File: src/rtl/ad9866_ctrl_arb_if.sv
// Register-write traffic around the AD9866 control arbiter: gain levels and
// host writes coming in, SPI frame launch/handshake going out.
interface ad9866_ctrl_arb_if;
    logic [5:0]  rx_gain;
    logic [3:0]  tx_gain;
    logic        host_req;
    logic [4:0]  host_addr;
    logic [7:0]  host_data;
    logic        host_ack;
    logic        spi_start;
    logic [15:0] spi_word;
    logic        spi_busy;
    logic        spi_err;

    // Requesting side: host, gain sources and the SPI engine status.
    modport master (
        output rx_gain, tx_gain, host_req, host_addr, host_data, spi_busy,
        input  host_ack, spi_start, spi_word, spi_err
    );

    // Arbiter side.
    modport slave (
        input  rx_gain, tx_gain, host_req, host_addr, host_data, spi_busy,
        output host_ack, spi_start, spi_word, spi_err
    );
endinterface

File: src/rtl/ad9866_ctrl_arb.sv
// AD9866 control-register arbiter: round-robin between host writes, RX gain
// updates and TX gain updates, launching one 16-bit SPI frame at a time with
// a busy timeout and an enforced idle gap between frames.
module ad9866_ctrl_arb #(
    parameter logic [4:0] RX_GAIN_ADDR = 5'h09,
    parameter logic [4:0] TX_GAIN_ADDR = 5'h0a,
    parameter int         GAP_CYCLES   = 4,
    parameter int         TIMEOUT      = 16
) (
    input logic              clk,
    input logic              reset_n,
    ad9866_ctrl_arb_if.slave bus
);

    typedef enum logic [2:0] {
        IDLE,
        ISSUE,
        WAIT_BUSY,
        WAIT_DONE,
        GAP
    } state_t;

    localparam logic [1:0] SRC_HOST     = 2'd0;
    localparam logic [1:0] SRC_RX       = 2'd1;
    localparam logic [1:0] SRC_TX       = 2'd2;
    localparam logic [7:0] TIMEOUT_LAST = 8'(TIMEOUT - 1);
    localparam logic [7:0] GAP_LAST     = 8'(GAP_CYCLES - 1);

    state_t      state;
    state_t      state_n;
    logic [7:0]  cnt;
    logic [1:0]  last_grant;
    logic [1:0]  cur_src;
    logic [1:0]  grant_src;
    logic [15:0] word_q;
    logic [15:0] grant_word;
    logic [5:0]  rx_sent;
    logic        rx_sent_vld;
    logic [3:0]  tx_sent;
    logic        tx_sent_vld;
    logic        host_acked;
    logic [2:0]  live;
    logic [2:0]  pend_q;
    logic [2:0]  elig;
    logic        grant;
    logic        timeout;

    // Pick the first requester after the last granted one (0 -> 1 -> 2 -> 0).
    function automatic logic [1:0] rr_pick(input logic [2:0] req, input logic [1:0] last);
        logic [1:0] first;
        logic [1:0] second;
        logic [1:0] third;
        case (last)
            2'd0:    begin first = 2'd1; second = 2'd2; third = 2'd0; end
            2'd1:    begin first = 2'd2; second = 2'd0; third = 2'd1; end
            default: begin first = 2'd0; second = 2'd1; third = 2'd2; end
        endcase
        if (req[first])       rr_pick = first;
        else if (req[second]) rr_pick = second;
        else                  rr_pick = third;
    endfunction

    // A source is eligible only when its request was seen last cycle and is
    // still present now, so a host request withdrawn before grant is dropped
    // and a gain that returns to its sent value issues nothing.
    assign live[0] = bus.host_req & ~host_acked;
    assign live[1] = ~rx_sent_vld | (bus.rx_gain != rx_sent);
    assign live[2] = ~tx_sent_vld | (bus.tx_gain != tx_sent);
    assign elig    = live & pend_q;

    assign grant_src    = rr_pick(elig, last_grant);
    assign bus.spi_word = word_q;

    // Frame contents for the source that would win this cycle.
    always_comb begin
        grant_word = 16'h0000;
        case (grant_src)
            SRC_HOST: grant_word = {3'b000, bus.host_addr, bus.host_data};
            SRC_RX:   grant_word = {3'b000, RX_GAIN_ADDR, 2'b01, bus.rx_gain};
            default:  grant_word = {3'b000, TX_GAIN_ADDR, 4'b0000, bus.tx_gain};
        endcase
    end

    // Next-state and strobe decode of the frame sequencer.
    always_comb begin
        state_n       = state;
        grant         = 1'b0;
        timeout       = 1'b0;
        bus.spi_start = 1'b0;
        bus.host_ack  = 1'b0;
        bus.spi_err   = 1'b0;
        case (state)
            IDLE: begin
                if (|elig) begin
                    grant        = 1'b1;
                    bus.host_ack = (grant_src == SRC_HOST);
                    state_n      = ISSUE;
                end
            end
            ISSUE: begin
                bus.spi_start = 1'b1;
                state_n       = WAIT_BUSY;
            end
            WAIT_BUSY: begin
                if (bus.spi_busy) begin
                    state_n = WAIT_DONE;
                end else if (cnt == TIMEOUT_LAST) begin
                    timeout     = 1'b1;
                    bus.spi_err = 1'b1;
                    state_n     = GAP;
                end
            end
            WAIT_DONE: begin
                if (!bus.spi_busy) state_n = GAP;
            end
            GAP: begin
                if (cnt == GAP_LAST) state_n = IDLE;
            end
            default: state_n = IDLE;
        endcase
    end

    // State register; cnt counts cycles spent in the current state.
    always_ff @(posedge clk or negedge reset_n) begin
        if (!reset_n) begin
            state <= IDLE;
            cnt   <= 8'd0;
        end else begin
            state <= state_n;
            cnt   <= (state_n != state) ? 8'd0 : cnt + 8'd1;
        end
    end

    // Arbitration bookkeeping: pending flags, grant history, latched frame
    // and the valid flags that force a gain rewrite after reset or timeout.
    always_ff @(posedge clk or negedge reset_n) begin
        if (!reset_n) begin
            pend_q      <= 3'b000;
            host_acked  <= 1'b0;
            word_q      <= 16'h0000;
            last_grant  <= SRC_TX;
            cur_src     <= SRC_HOST;
            rx_sent_vld <= 1'b0;
            tx_sent_vld <= 1'b0;
        end else begin
            pend_q <= live;
            if (!bus.host_req)                      host_acked <= 1'b0;
            else if (grant && grant_src == SRC_HOST) host_acked <= 1'b1;
            if (grant) begin
                word_q     <= grant_word;
                last_grant <= grant_src;
                cur_src    <= grant_src;
                if (grant_src == SRC_RX) rx_sent_vld <= 1'b1;
                if (grant_src == SRC_TX) tx_sent_vld <= 1'b1;
            end
            if (timeout) begin
                if (cur_src == SRC_RX) rx_sent_vld <= 1'b0;
                if (cur_src == SRC_TX) tx_sent_vld <= 1'b0;
            end
        end
    end

    // Last-sent gain values; only meaningful while their valid flag is set.
    always_ff @(posedge clk) begin
        if (grant && grant_src == SRC_RX) rx_sent <= bus.rx_gain;
        if (grant && grant_src == SRC_TX) tx_sent <= bus.tx_gain;
    end

endmodule

File: src/flat_wrapper.sv
// flat-port wrapper written by rule: the top's interface ports become plain ports
module ad9866_ctrl_arb_flat 
#(
    parameter logic [4:0] RX_GAIN_ADDR = 5'h09,
    parameter logic [4:0] TX_GAIN_ADDR = 5'h0a,
    parameter int         GAP_CYCLES   = 4,
    parameter int         TIMEOUT      = 16
)
  (clk, reset_n, bus_rx_gain, bus_tx_gain, bus_host_req, bus_host_addr, bus_host_data, bus_spi_busy, bus_host_ack, bus_spi_start, bus_spi_word, bus_spi_err);
  ad9866_ctrl_arb_if bus_i ();
  input logic clk;
  input logic reset_n;
  input wire logic [$bits(bus_i.rx_gain)-1:0] bus_rx_gain;
  input wire logic [$bits(bus_i.tx_gain)-1:0] bus_tx_gain;
  input wire logic [$bits(bus_i.host_req)-1:0] bus_host_req;
  input wire logic [$bits(bus_i.host_addr)-1:0] bus_host_addr;
  input wire logic [$bits(bus_i.host_data)-1:0] bus_host_data;
  input wire logic [$bits(bus_i.spi_busy)-1:0] bus_spi_busy;
  output wire logic [$bits(bus_i.host_ack)-1:0] bus_host_ack;
  output wire logic [$bits(bus_i.spi_start)-1:0] bus_spi_start;
  output wire logic [$bits(bus_i.spi_word)-1:0] bus_spi_word;
  output wire logic [$bits(bus_i.spi_err)-1:0] bus_spi_err;
  assign bus_i.rx_gain = bus_rx_gain;
  assign bus_i.tx_gain = bus_tx_gain;
  assign bus_i.host_req = bus_host_req;
  assign bus_i.host_addr = bus_host_addr;
  assign bus_i.host_data = bus_host_data;
  assign bus_i.spi_busy = bus_spi_busy;
  assign bus_host_ack = bus_i.host_ack;
  assign bus_spi_start = bus_i.spi_start;
  assign bus_spi_word = bus_i.spi_word;
  assign bus_spi_err = bus_i.spi_err;
  ad9866_ctrl_arb #(.RX_GAIN_ADDR(RX_GAIN_ADDR), .TX_GAIN_ADDR(TX_GAIN_ADDR), .GAP_CYCLES(GAP_CYCLES), .TIMEOUT(TIMEOUT)) u_core (.clk(clk), .reset_n(reset_n), .bus(bus_i));
endmodule
File: config.mk
export PLATFORM = ihp-sg13g2
export DESIGN_NAME = ad9866_ctrl_arb_flat
export DESIGN_NICKNAME = d
export VERILOG_FILES = /design/src/rtl/ad9866_ctrl_arb_if.sv /design/src/rtl/ad9866_ctrl_arb.sv /design/src/flat_wrapper.sv
export SDC_FILE = /design/constraint.sdc
export NUM_CORES = 1
export LEC_CHECK = 0
export BUFFER_PORTS_ARGS = -buffer_cell sg13g2_buf_2
export CAP_MARGIN = 20
export CORE_AREA = 25 25 110 113
export DETAILED_ROUTE_END_ITERATION = 8
export DIE_AREA = 0 0 135 138
export GPL_TIMING_DRIVEN = 0
export PLACE_DENSITY = 0.83
export SLEW_MARGIN = 40
export SYNTH_ARGS = -nofsm -noshare
export SYNTH_HDL_FRONTEND = slang
export SYNTH_SLANG_ARGS = --single-unit
export TNS_END_PERCENT = 50
File: constraint.sdc
create_clock -name clk -period 1.5 [get_ports clk]
set_clock_uncertainty 0.05 [all_clocks]
set_input_delay 0.15 -clock clk [delete_from_list [all_inputs] [get_ports clk]]
set_output_delay 0.15 -clock clk [all_outputs]
set_load 0.01 [all_outputs]
File: ihp-sg13g2_excerpts/config.mk
# Excerpt of ihp-sg13g2/config.mk
# A value set with ?= is a default, which the design's own settings replace.
export DONT_USE_CELLS += \
sg13g2_lgcp_1 \
sg13g2_sighold \
sg13g2_slgcp_1 \
sg13g2_dfrbp_2
export MIN_ROUTING_LAYER    ?= Metal2
export MAX_ROUTING_LAYER    ?= Metal5
File: ihp-sg13g2_excerpts/tech.lef
# Excerpt of ihp-sg13g2/lef/sg13g2_tech.lef
LAYER Metal2
  TYPE ROUTING ;
  DIRECTION VERTICAL ;
  PITCH 0.48 ;
  WIDTH 0.20 ;
END Metal2
LAYER Metal3
  TYPE ROUTING ;
  DIRECTION HORIZONTAL ;
  PITCH 0.42 ;
  WIDTH 0.20 ;
END Metal3
LAYER Metal4
  TYPE ROUTING ;
  DIRECTION VERTICAL ;
  PITCH 0.48 ;
  WIDTH 0.20 ;
END Metal4
LAYER Metal5
  TYPE ROUTING ;
  DIRECTION HORIZONTAL ;
  PITCH 0.42 ;
  WIDTH 0.20 ;
END Metal5
# Excerpt of ihp-sg13g2/lef/sg13g2_stdcell.lef
SITE CoreSite
  CLASS CORE ;
  SIZE 0.48 BY 3.78 ;
END CoreSite
File: ihp-sg13g2_excerpts/setRC.tcl
# Excerpt of ihp-sg13g2/setRC.tcl
# kohm/um and pF/um, for estimates until the routed wires are extracted.
set_layer_rc -layer Metal2 -resistance 2.53519E-03 -capacitance 1.69121E-04
set_layer_rc -layer Metal3 -resistance 1.54329E-03 -capacitance 1.82832E-04
set_layer_rc -layer Metal4 -resistance 6.31424E-04 -capacitance 1.66454E-04
set_layer_rc -layer Metal5 -resistance 6.84051E-04 -capacitance 8.57431E-05
set_wire_rc -signal -resistance 2.07259E-03 -capacitance 1.73072E-04
set_wire_rc -clock -resistance 2.48603E-03 -capacitance 1.44812E-04
File: ihp-sg13g2_excerpts/cells.lib
/* Parts of the Liberty data used for synthesis and timing (excerpt, values as in the source). It
   holds, for a selection of cell families, the type with the most total area after synthesis of the
   first run. It also covers part of the worst setup path after synthesis of the first run. Some of
   that path's arcs have their delay table, in full. The other tables are samples, cut to their
   first index points. Other cells, attributes and tables are omitted. */
/* ihp-sg13g2/lib/sg13g2_stdcell_typ_1p20V_25C.lib */
library (sg13g2_stdcell_typ_1p20V_25C) {
  delay_model : table_lookup;
  capacitive_load_unit (1,pf);
  leakage_power_unit : "1pW";
  time_unit : "1ns";
  voltage_unit : "1V";
  nom_temperature : 25;
  nom_voltage : 1.2;
  operating_conditions (sg13g2_stdcell_typ_1p20V_25C) {
    process : 1;
    temperature : 25;
    voltage : 1.2;
  }
  lu_table_template (TIMING_DELAY_7x7ds1) {
    variable_1 : input_net_transition;
    variable_2 : total_output_net_capacitance;
  }
  power_lut_template (passive_POWER_7x1ds1) {
    variable_1 : input_transition_time;
  }
  cell (sg13g2_a22oi_1) {
    area : 10.8486;
    cell_leakage_power : 138.865;
    pin (Y) {
      direction : "output";
      function : "!((A1*A2)+(B1*B2))";
      max_capacitance : 0.3;
    }
    pin (A1) {
      direction : "input";
      capacitance : 0.00310361;
      rise_capacitance : 0.00308057;
      fall_capacitance : 0.00312665;
    }
    pin (A2) {
      direction : "input";
      capacitance : 0.00309569;
      rise_capacitance : 0.00314706;
      fall_capacitance : 0.00304433;
    }
    pin (B1) {
      direction : "input";
      capacitance : 0.00303787;
      rise_capacitance : 0.00317505;
      fall_capacitance : 0.0029007;
    }
    pin (B2) {
      direction : "input";
      capacitance : 0.00301539;
      rise_capacitance : 0.00307879;
      fall_capacitance : 0.002952;
    }
  }
  cell (sg13g2_and2_1) {
    area : 9.072;
    pin (X) {
      direction : "output";
      function : "(A*B)";
      max_capacitance : 0.3;
      timing () {
        related_pin : "A";
        timing_sense : positive_unate;
        timing_type : combinational;
        cell_fall (TIMING_DELAY_7x7ds1) {
          index_1 ("0.0186, 0.0966, 0.174, 0.3294, 0.6408, 1.263, 2.5074");
          index_2 ("0.001, 0.0234, 0.039, 0.0648, 0.108, 0.18, 0.3");
          values ( \
            "0.0563805, 0.112298, 0.147222, 0.204624, 0.300712, 0.460432, 0.726591", \
            "0.0899375, 0.147249, 0.182314, 0.239771, 0.335786, 0.49548, 0.761665", \
            "0.110853, 0.169767, 0.205039, 0.262522, 0.358589, 0.518246, 0.784509", \
            "0.140165, 0.202738, 0.237988, 0.295713, 0.391837, 0.551474, 0.817923", \
            "0.17905, 0.249424, 0.284744, 0.342241, 0.438109, 0.597907, 0.863936", \
            "0.227488, 0.309959, 0.347951, 0.405457, 0.50094, 0.660734, 0.925887", \
            "0.285461, 0.388652, 0.430163, 0.490395, 0.588358, 0.747735, 1.01289" \
          );
        }
      }
    }
    pin (A) {
      direction : "input";
      capacitance : 0.00254256;
      rise_capacitance : 0.00254437;
      fall_capacitance : 0.00254074;
    }
    pin (B) {
      direction : "input";
      capacitance : 0.00253612;
      rise_capacitance : 0.0025895;
      fall_capacitance : 0.00248274;
    }
  }
  cell (sg13g2_buf_4) {
    area : 14.5152;
    pin (X) {
      direction : "output";
      function : "A";
      max_capacitance : 1.2;
      timing () {
        related_pin : "A";
        timing_sense : positive_unate;
        timing_type : combinational;
        cell_fall (TIMING_DELAY_7x7ds1) {
          index_1 ("0.0186, 0.0966, 0.174, 0.3294, 0.6408, 1.263, 2.5074");
          index_2 ("0.001, 0.0936, 0.156, 0.2592, 0.432, 0.72, 1.2");
          values ( \
            "0.0624446, 0.126646, 0.162059, 0.219971, 0.3164, 0.47678, 0.744084", \
            "0.0998451, 0.165055, 0.200625, 0.258456, 0.354944, 0.515315, 0.782426", \
            "0.124525, 0.191821, 0.227359, 0.285247, 0.381483, 0.541902, 0.809068", \
            "0.159644, 0.231784, 0.267445, 0.325087, 0.421314, 0.581694, 0.848629", \
            "0.206049, 0.287523, 0.324136, 0.381138, 0.476863, 0.636349, 0.903047", \
            "0.260422, 0.356317, 0.393672, 0.451581, 0.546171, 0.704788, 0.970741", \
            "0.316414, 0.433542, 0.476436, 0.536923, 0.632485, 0.792146, 1.05667" \
          );
        }
      }
    }
    pin (A) {
      direction : "input";
      capacitance : 0.00370215;
      rise_capacitance : 0.0038592;
      fall_capacitance : 0.00354511;
    }
  }
  cell (sg13g2_dfrbpq_1) {
    area : 48.9888;
    cell_leakage_power : 510.516;
    pin (Q) {
      direction : "output";
      function : "IQ";
      max_capacitance : 0.3;
    }
    pin (CLK) {
      direction : "input";
      capacitance : 0.00276968;
      rise_capacitance : 0.00296935;
      fall_capacitance : 0.00253673;
      internal_power () {
        rise_power (passive_POWER_7x1ds1) {
          index_1 ("0.0186, 0.0966, 0.174");
          values ( \
            "0.0110468, 0.0106605, 0.0106869" \
          );
        }
      }
    }
    pin (D) {
      direction : "input";
      capacitance : 0.00141962;
      rise_capacitance : 0.00140953;
      fall_capacitance : 0.00142972;
    }
    pin (RESET_B) {
      direction : "input";
      capacitance : 0.00508666;
      rise_capacitance : 0.00509659;
      fall_capacitance : 0.00507838;
    }
    ff (IQ,IQN) {
      clear : "RESET_B'";
      clocked_on : "CLK";
      next_state : "D";
    }
  }
  cell (sg13g2_mux2_1) {
    area : 18.144;
    cell_leakage_power : 246.339;
    pin (X) {
      direction : "output";
      function : "(!S*A0)+(S*A1)";
      max_capacitance : 0.3;
    }
    pin (A0) {
      direction : "input";
      capacitance : 0.00278055;
      rise_capacitance : 0.00282301;
      fall_capacitance : 0.00273808;
    }
    pin (A1) {
      direction : "input";
      capacitance : 0.00288461;
      rise_capacitance : 0.0029269;
      fall_capacitance : 0.00284232;
    }
    pin (S) {
      direction : "input";
      capacitance : 0.00505031;
      rise_capacitance : 0.00509659;
      fall_capacitance : 0.00500403;
    }
  }
  cell (sg13g2_xor2_1) {
    area : 14.5152;
    cell_leakage_power : 184.817;
    pin (X) {
      direction : "output";
      function : "(A^B)";
      max_capacitance : 0.3;
    }
    pin (A) {
      direction : "input";
      capacitance : 0.00574527;
      rise_capacitance : 0.00581365;
      fall_capacitance : 0.00567688;
    }
    pin (B) {
      direction : "input";
      capacitance : 0.00513561;
      rise_capacitance : 0.00521677;
      fall_capacitance : 0.00505445;
    }
  }
}
Cells and area after synthesis of the first run, for the excerpt's cell types.
Cells by type: dfrbpq_1 (number 43, area of all instances 2106.5 sq um); mux2_1 (number 12, area of all instances 217.7 sq um); xor2_1 (number 15, area of all instances 217.7 sq um); a22oi_1 (number 14, area of all instances 151.9 sq um); and2_1 (number 5, area of all instances 45.4 sq um); buf_4 (number 3, area of all instances 43.5 sq um); other types (25) (number 124, area of all instances 1061.4 sq um); all cells (number 216, area of all instances 3844.2 sq um).

Worst setup path after synthesis of the first run, arc by arc. No wires, ideal clock.

Path kind: flip-flop to flip-flop. Launch clock arrival: 0.0000 ns.

Arc by arc: dfrbpq_1 (timing arc CLK to Q, transitions rise to fall, input transition 0.0000 ns, load capacitance 0.0085 pF, arc delay 0.1637 ns, output arrival 0.1637 ns); xor2_1 (timing arc A to X, transitions fall to fall, input transition 0.0360 ns, load capacitance 0.0057 pF, arc delay 0.1072 ns, output arrival 0.2709 ns); nor4_2 (timing arc B to Y, transitions fall to rise, input transition 0.0563 ns, load capacitance 0.0092 pF, arc delay 0.1678 ns, output arrival 0.4386 ns); a21o_2 (timing arc A2 to X, transitions rise to rise, input transition 0.1406 ns, load capacitance 0.0116 pF, arc delay 0.1568 ns, output arrival 0.5955 ns); nand3_1 (timing arc A to Y, transitions rise to fall, input transition 0.0435 ns, load capacitance 0.0109 pF, arc delay 0.1138 ns, output arrival 0.7093 ns); and2_1 (timing arc A to X, transitions fall to fall, input transition 0.1171 ns, load capacitance 0.0036 pF, arc delay 0.1020 ns, output arrival 0.8113 ns); buf_4 (timing arc A to X, transitions fall to fall, input transition 0.0254 ns, load capacitance 0.0250 pF, arc delay 0.0824 ns, output arrival 0.8937 ns); nand2_2 (timing arc A to Y, transitions fall to rise, input transition 0.0340 ns, load capacitance 0.0268 pF, arc delay 0.0642 ns, output arrival 0.9579 ns); mux2_1 (timing arc S to X, transitions rise to fall, input transition 0.0700 ns, load capacitance 0.0014 pF, arc delay 0.1619 ns, output arrival 1.1198 ns).

Data arrival time: 1.1198 ns. Required time: 1.3282 ns. Slack: 0.2085 ns.

==> results by group, run 1 <==
Detailed routing
  • Total Wirelength: 7690 um
  • 1st-iter DRT viols: ~120
  • TritonRoute pass-1 iters: 4
  • Post-route ant nets: 0
  • WL/cell: 24.8 um
  • Via count: about 1800
  • Vias/cell: about 5.7
  • Drc violations: 0

Yosys
  • Post-Syn Area: between 0.003 and 0.004 mm^2
  • Synth top cells by count: 43 x dfrbpq_1, 20 x inv_1, 16 x nor2_1, 16 x o21ai_1, 15 x xor2_1
  • Synth top area cells: dfrbpq_1 55%, xor2_1 5.7%, mux2_1 5.7%
  • Syn. warnings: 1
  • Synth Flop Type: dfrbpq_1
  • Largest family of logic cells by synthesized area: simple AND/OR/NAND/NOR gates
  • Post-synth top area share: 0.548
  • Yosys reg bits: 43
  • Post-synthesis sequential area ratio: 0.548
  • Yosys cell types: 31
  • Complex-gate fraction of the synthesized area: 0.113
  • Avg Cell Area, Syn: around 18 um^2
  • Synth area leader: dfrbpq_1
  • Most frequent cell after synthesis: dfrbpq_1
  • Post-Syn Instances: around 220
  • Mux cell area share after synthesis: 0.0566
  • Post-synthesis simple-gate area fraction: 0.156
  • Xor-xnor portion of the synthesized cell area: 0.0642

Floorplan
  • Die area: ~0.019 mm^2
  • Core area: ~0.007 mm^2
  • Tap Cells: 0
  • IO Pins: between 40 and 50
  • Row count: 22
  • Starting Density: 0.547
  • Floorplan die height: 138 um
  • Die width: about 140 um

Clock tree
  • Clk root buf: buf_4
  • Clk slew on worst S/H paths: about 0.050 ns
  • Worst-Skew Late Latency: between 0.2 and 0.25 ns
  • Max clock buf depth: 2
  • Max H-tree Level: 3
  • CTS tree: done
  • Num Clock Sinks: 43
  • TritonCTS Buffers: 9
  • Hold buffers post-CTS: 0

Critical path
  • WS Path Type: flop to output port
  • Critical path's slowest cell: dfrbpq_1
  • CP Max Fanout: 8
  • Startpoint types: flop
  • Reg2reg start: u_core.rx_sent[1]$_DFFE_PP_
  • Cell breakdown of the critical path: xor2_1, nor4_2, a21o_2, a21o_1, and2_2, buf_8, and2_1, buf_2
  • CP max stage delay: 0.19 ns
  • CP required: about 1.3 ns
  • Crit end category: output port
  • Crit. Startpoint: u_core.rx_sent[1]$_DFFE_PP_
  • Worst Path Arrival: 1.36 ns
  • Worst path bufs/invs: 2
  • Delay-heaviest family, CP: simple AND/OR/NAND/NOR gates

Cells and area
  • # fillers: 337
  • P&R area growth vs syn: 23.6%
  • FF/Latch Area: roughly 0.0021 mm^2
  • Layout Nets: 334
  • Multi-input gate area: around 0.0015 mm^2
  • N_diodes: 0
  • Number of non-filler instances in the completed layout: 310
  • Fraction of layout cells with a size suffix above 1: 0.239
  • Final core utilization: 0.677

STA
  • Slew Limit Fails: 0
  • Slew headroom: 0.898
  • RSZ-0062 raised after global routing: yes
  • Final Hold Viols: 0
  • Worst-margin pin slew: 0.255 ns
  • Setup_tns: -0.0830 ns
  • Setup WS post-layout: -0.0633 ns
  • Period utilization: 1.04
  • Final Critical Period: roughly 1.6 ns
  • Final setup viols: 5
  • Peak Freq: 640 MHz
  • Max-fanout violation count: 0

GRT
  • Initial antenna violation count: 0
  • Vias in the first global route: roughly 1800
  • First-pass GRT wire length: roughly 12000 um
  • Pin count of the biggest net entering global routing: 9
  • GRT Total Usage: 0.0566
  • Global route overflow: 0

Placement
  • Final HPWL DP: 5770 um
  • # port buffers: 42
  • Final GP Congestion: 0.532
  • Placed cells: between 200 and 300

Power and ir drop
  • Pwr Density: about 890 mW/mm^2
  • Total leakage power: 170 nW
  • Maximum VDD drop: ~12 mV

Flow run
  • Max-Cap Viols: 0

Outcome
  • Failing checks: setup timing
  • Status: finished with violations

Hold path
  • Min-delay worst type: input port to flop
  • Min-delay src: bus_host_data[7]
[metrics by stage]
step,setup slack (ns),hold WS (ns),power [mW],area [um^2]
after floorplan,0.208,0.186,3.12,3920
after global placement,-0.00197,0.197,3.47,4310
after detailed placement,-0.169,0.206,3.55,4380
after CTS,-0.147,0.0204,4.18,4680
after global routing,-0.187,0.00243,4.44,4750
final,-0.0633,0.0312,4.21,4750
[per-layer routing]
metal	global-route usage	vias up	routed length (um)
Metal5	0	-	0
Metal1	-	931	-
Metal3	0.0920	36	3490
Metal4	0	0	168
Metal2	0.139	804	4020
[sequential cells by signal (all words and copies together), names as in the netlist]
name and flops:
u_core.pend_q 3, u_core.cnt 8, u_core.last_grant 2, u_core.tx_sent 4, u_core.rx_sent 6, u_core.tx_sent_vld 1, u_core.state 3, u_core.rx_sent_vld 1
u_core.bus.spi_word 13, u_core.cur_src 1, u_core.host_acked 1
[worst register-to-register path, stage delays in order (launching register included)]
cell and delay (ns):
dfrbpq_1 0.19, xor2_1 0.11, nor4_2 0.18, a21o_2 0.16
buf_1 0.08, nor2_1 0.04, o21ai_1 0.10, buf_4 0.12
buf_8 0.08, nand2_2 0.06, buf_8 0.10, mux2_1 0.13
[logic make-up (layout without fill, tap and decap cells)]
group | Yosys count | after routing
and+or+nand+nor | 67 | 67
buffers and inverters | 32 | 115
DFF | 43 | 43
muxes | 12 | 12
xor gates and xnor gates | 17 | 17
AOI/OAI and AO/OA | 43 | 43
other | 2 | 13
[report_power, final]
part / internal, mW / switching, mW / total, mW
sequential: 2.09 / 0.166 / 2.26
clock: 0.230 / 0.259 / 0.489
combinational: 0.726 / 0.739 / 1.46
total: 3.05 / 1.16 / 4.21
[layout make-up]
type / instances / share of cell area
Sequential cell: 43 / 0.444
Clock buffer: 9 / 0.0275
Multi-Input combinational cell: 139 / 0.322
Timing Repair Buffer: 71 / 0.137
Clock inverter: 5 / 0.00573
Inverter: 20 / 0.0229
Tie cell: 13 / 0.0198
Buffer: 10 / 0.0218
[final timing paths]
kind | to | slack, ns | cells past startpoint
setup / recovery | bus_host_ack | -0.06 | 8
hold / removal | u_core.bus.spi_word[7]$_DFFE_PN0P_ | 0.03 | 3
setup reg to reg | u_core.tx_sent[3]$_DFFE_PP_ | -0.01 | 11
hold reg to reg | u_core.pend_q[0]$_DFF_PN0_ | 0.22 | 1
max in group asynchronous | u_core.cnt[6]$_DFF_PN0_ | 0.64 | 4
min in group asynchronous | u_core.bus.spi_word[3]$_DFFE_PN0P_ | 0.21 | 2
[what timing repair did]
| item | in CTS | in global routing |
|---|---|---|
| setup endpoints to repair | 22 | 30 |
| pin swaps | 5 | 4 |
| resized for setup | 16 | 8 |
| setup buffers | 8 | 14 |
[placed cells by master, fill, tap and decap left out, types with 12 or more instances in the layout]
cell	netlist	final
mux2_1	12	12
dfrbpq_1	43	41
nor2_1	16	16
xor2_1	15	15
o21ai_1	16	16
a22oi_1	14	14
buf_2	3	47
nand2_1	14	14
buf_1	6	28
inv_1	20	25
Power figures use the tool's default switching activity.
==> inputs of run 2 (changes only) <==
- MAX_ROUTING_LAYER: default -> Metal4
==> results by group, run 2 (synthesized netlist as in run 1, its figures left out) <==
Cells and area
  • Layout Nets: 336 (+0.60%)
  • Most frequent cells in the layout: 46 x buf_2, 41 x dfrbpq_1, 31 x buf_1
  • Final core utilization: 0.678 (+0.00181)
  • Number of non-filler instances in the completed layout: 312 (+0.65%)
  • Fraction of layout cells with a size suffix above 1: 0.234 (-0.00474)
  • Most common cell after layout, fill and taps aside: buf_2
  • Max reg flops: 13 (unchanged)
  • P&R area growth vs syn: 24.0%
  • N_diodes: 0 (unchanged)
  • # fillers: 335 (-0.59%)

Floorplan
  • Row count: 22 (unchanged)
  • Floorplan die height: 138 um (unchanged)
  • Die area: 0.0186 mm^2 (unchanged)
  • Starting Density: 0.547 (unchanged)
  • IO Pins: 46 (unchanged)
  • Tap Cells: 0 (unchanged)
  • Core area: 0.00703 mm^2 (unchanged)
  • Die width: 135 um (unchanged)

Detailed routing
  • Total Wirelength: 7690 um (about the same)
  • Post-route ant nets: 0 (unchanged)
  • TritonRoute pass-1 iters: 4 (unchanged)
  • 1st-iter DRT viols: 91 (-22%)
  • Drc violations: 0 (unchanged)
  • Via count: 1762 (-0.51%)
  • Vias/cell: 5.65 (-1.1%)
  • WL/cell: 24.6 um (-0.65%)

Critical path
  • Worst Path Arrival: 1.35 ns (about the same)
  • WS Path Type: flop to output port
  • Reg2reg start: u_core.rx_sent[5]$_DFFE_PP_
  • Reg2Reg Depth: 11 (unchanged)
  • CP Max Fanout: 8 (unchanged)
  • Startpoint types: flop
  • FF-to-FF End: u_core.tx_sent[3]$_DFFE_PP_
  • CP required: 1.30 ns (about the same)
  • Setup slack, reg-to-reg: 0.01 ns (+0.02 ns)
  • Crit end category: output port

Clock tree
  • Clk slew on worst S/H paths: 0.04 ns (about the same)
  • TritonCTS Buffers: 9 (unchanged)
  • Clk root buf: buf_4
  • Max H-tree Level: 3 (unchanged)
  • Hold buffers post-CTS: 0 (unchanged)
  • Worst-Skew Late Latency: 0.23 ns (about the same)
  • Max clock buf depth: 2 (unchanged)
  • Num Clock Sinks: 43 (unchanged)
  • CTS tree: done

STA
  • RSZ-0062 raised after global routing: yes
  • Final setup viols: 1 (-4)
  • Slew headroom: 0.897 (-0.00117)
  • Period utilization: 1.03 (-0.0118)
  • Final Hold Viols: 0 (unchanged)
  • Worst-margin pin slew: 0.258 ns (+0.00294 ns)
  • Final Critical Period: 1.55 ns (-0.0177 ns)
  • Setup_tns: -0.0456 ns (+0.0374 ns)
  • Max-fanout violation count: 0 (unchanged)
  • Peak Freq: 647 MHz (+1.1%)
  • Setup WS post-layout: -0.0456 ns (+0.0177 ns)
  • Slew Limit Fails: 0 (unchanged)

Hold path
  • Min-delay worst type: input port to flop
  • Min-delay src: bus_host_data[7]
  • Hold EP: u_core.bus.spi_word[7]$_DFFE_PN0P_
  • Hold Crit Depth: 3 (unchanged)

GRT
  • Initial antenna violation count: 0 (unchanged)
  • Vias in the first global route: 1786 (+0.62%)
  • Pin count of the biggest net entering global routing: 9 (unchanged)
  • First-pass GRT wire length: 11600 um (+0.44%)
  • GRT Total Usage: 0.0781 (+0.0215)
  • Global route overflow: 0 (unchanged)

Placement
  • Placed cells: 279 (unchanged)
  • Final GP Congestion: 0.661 (+24%)
  • Final HPWL DP: 5770 um (unchanged)
  • # port buffers: 42 (unchanged)

Flow run
  • Max-Cap Viols: 0 (unchanged)

Outcome
  • Status: finished with violations
  • Failing checks: setup timing

Power and ir drop
  • Pwr Density: 882 mW/mm^2 (-0.44%)
  • Maximum VDD drop: 11.7 mV (about the same)
  • Total leakage power: 170 nW (-0.13%)
-- run 2: layout make-up --
class                           instances  area, um^2  area share
Multi-Input combinational cell        139        1530       0.321
Clock buffer                            9         131      0.0274
Tie cell                               13        94.3      0.0198
Inverter                               20         109      0.0228
Sequential cell                        43        2110       0.443
Timing Repair Buffer                   73         662       0.139
Buffer                                 10         103      0.0217
Clock inverter                          5        27.2     0.00571
-- run 2: per-layer routing --
layer | vias up | GRT usage | routed length, um
Metal3 | 51 | 0.0912 | 3460
Metal5 | - | - | 0
Metal4 | 0 | 0 | 244
Metal2 | 773 | 0.140 | 3980
Metal1 | 938 | - | -
-- run 2: power by group --
part           internal, mW  switching (mW)  total [mW]
registers              2.09           0.165        2.25
clock network         0.230           0.257       0.488
logic                 0.728           0.732        1.46
total                  3.05            1.15        4.20
-- run 2: worst max-delay path by stage --
stage	slack, ns	from	cells after the start	to
after global placement	-0.002	bus_rx_gain[4]	9	bus_host_ack
final	-0.05	u_core.rx_sent[5]$_DFFE_PP_	8	bus_host_ack
after floorplan	0.21	u_core.rx_sent[4]$_DFFE_PP_	8	u_core.tx_sent[2]$_DFFE_PP_
after detailed placement	-0.17	bus_rx_gain[4]	10	bus_host_ack
after global routing	-0.17	u_core.rx_sent[1]$_DFFE_PP_	8	bus_host_ack
after CTS	-0.15	u_core.rx_sent[4]$_DFFE_PP_	10	bus_host_ack
-- run 2: critical path, stage by stage, from the launching register on --
cell and delay [ns]:
dfrbpq_1 0.20, xor2_1 0.12, nor3_2 0.15, a21o_2 0.16
a21o_1 0.10, and2_2 0.13, buf_8 0.10, and2_1 0.08
buf_2 0.08
-- run 2: per-stage QoR --
step / hold WS (ns) / setup WS (ns) / cell area [um^2] / total power, mW
floorplan: 0.186 / 0.208 / 3920 / 3.12
global placement: 0.197 / -0.00197 / 4310 / 3.47
detailed placement: 0.206 / -0.169 / 4380 / 3.55
CTS: 0.0204 / -0.147 / 4680 / 4.18
global route: 0.00313 / -0.168 / 4770 / 4.45
finish: 0.0301 / -0.0456 / 4770 / 4.20
-- run 2: what timing repair did --
item | in CTS | in global routing
setup buffers | 8 | 16
gates resized for setup | 16 | 7
setup endpoints to repair | 22 | 30
pin swaps | 5 | 4
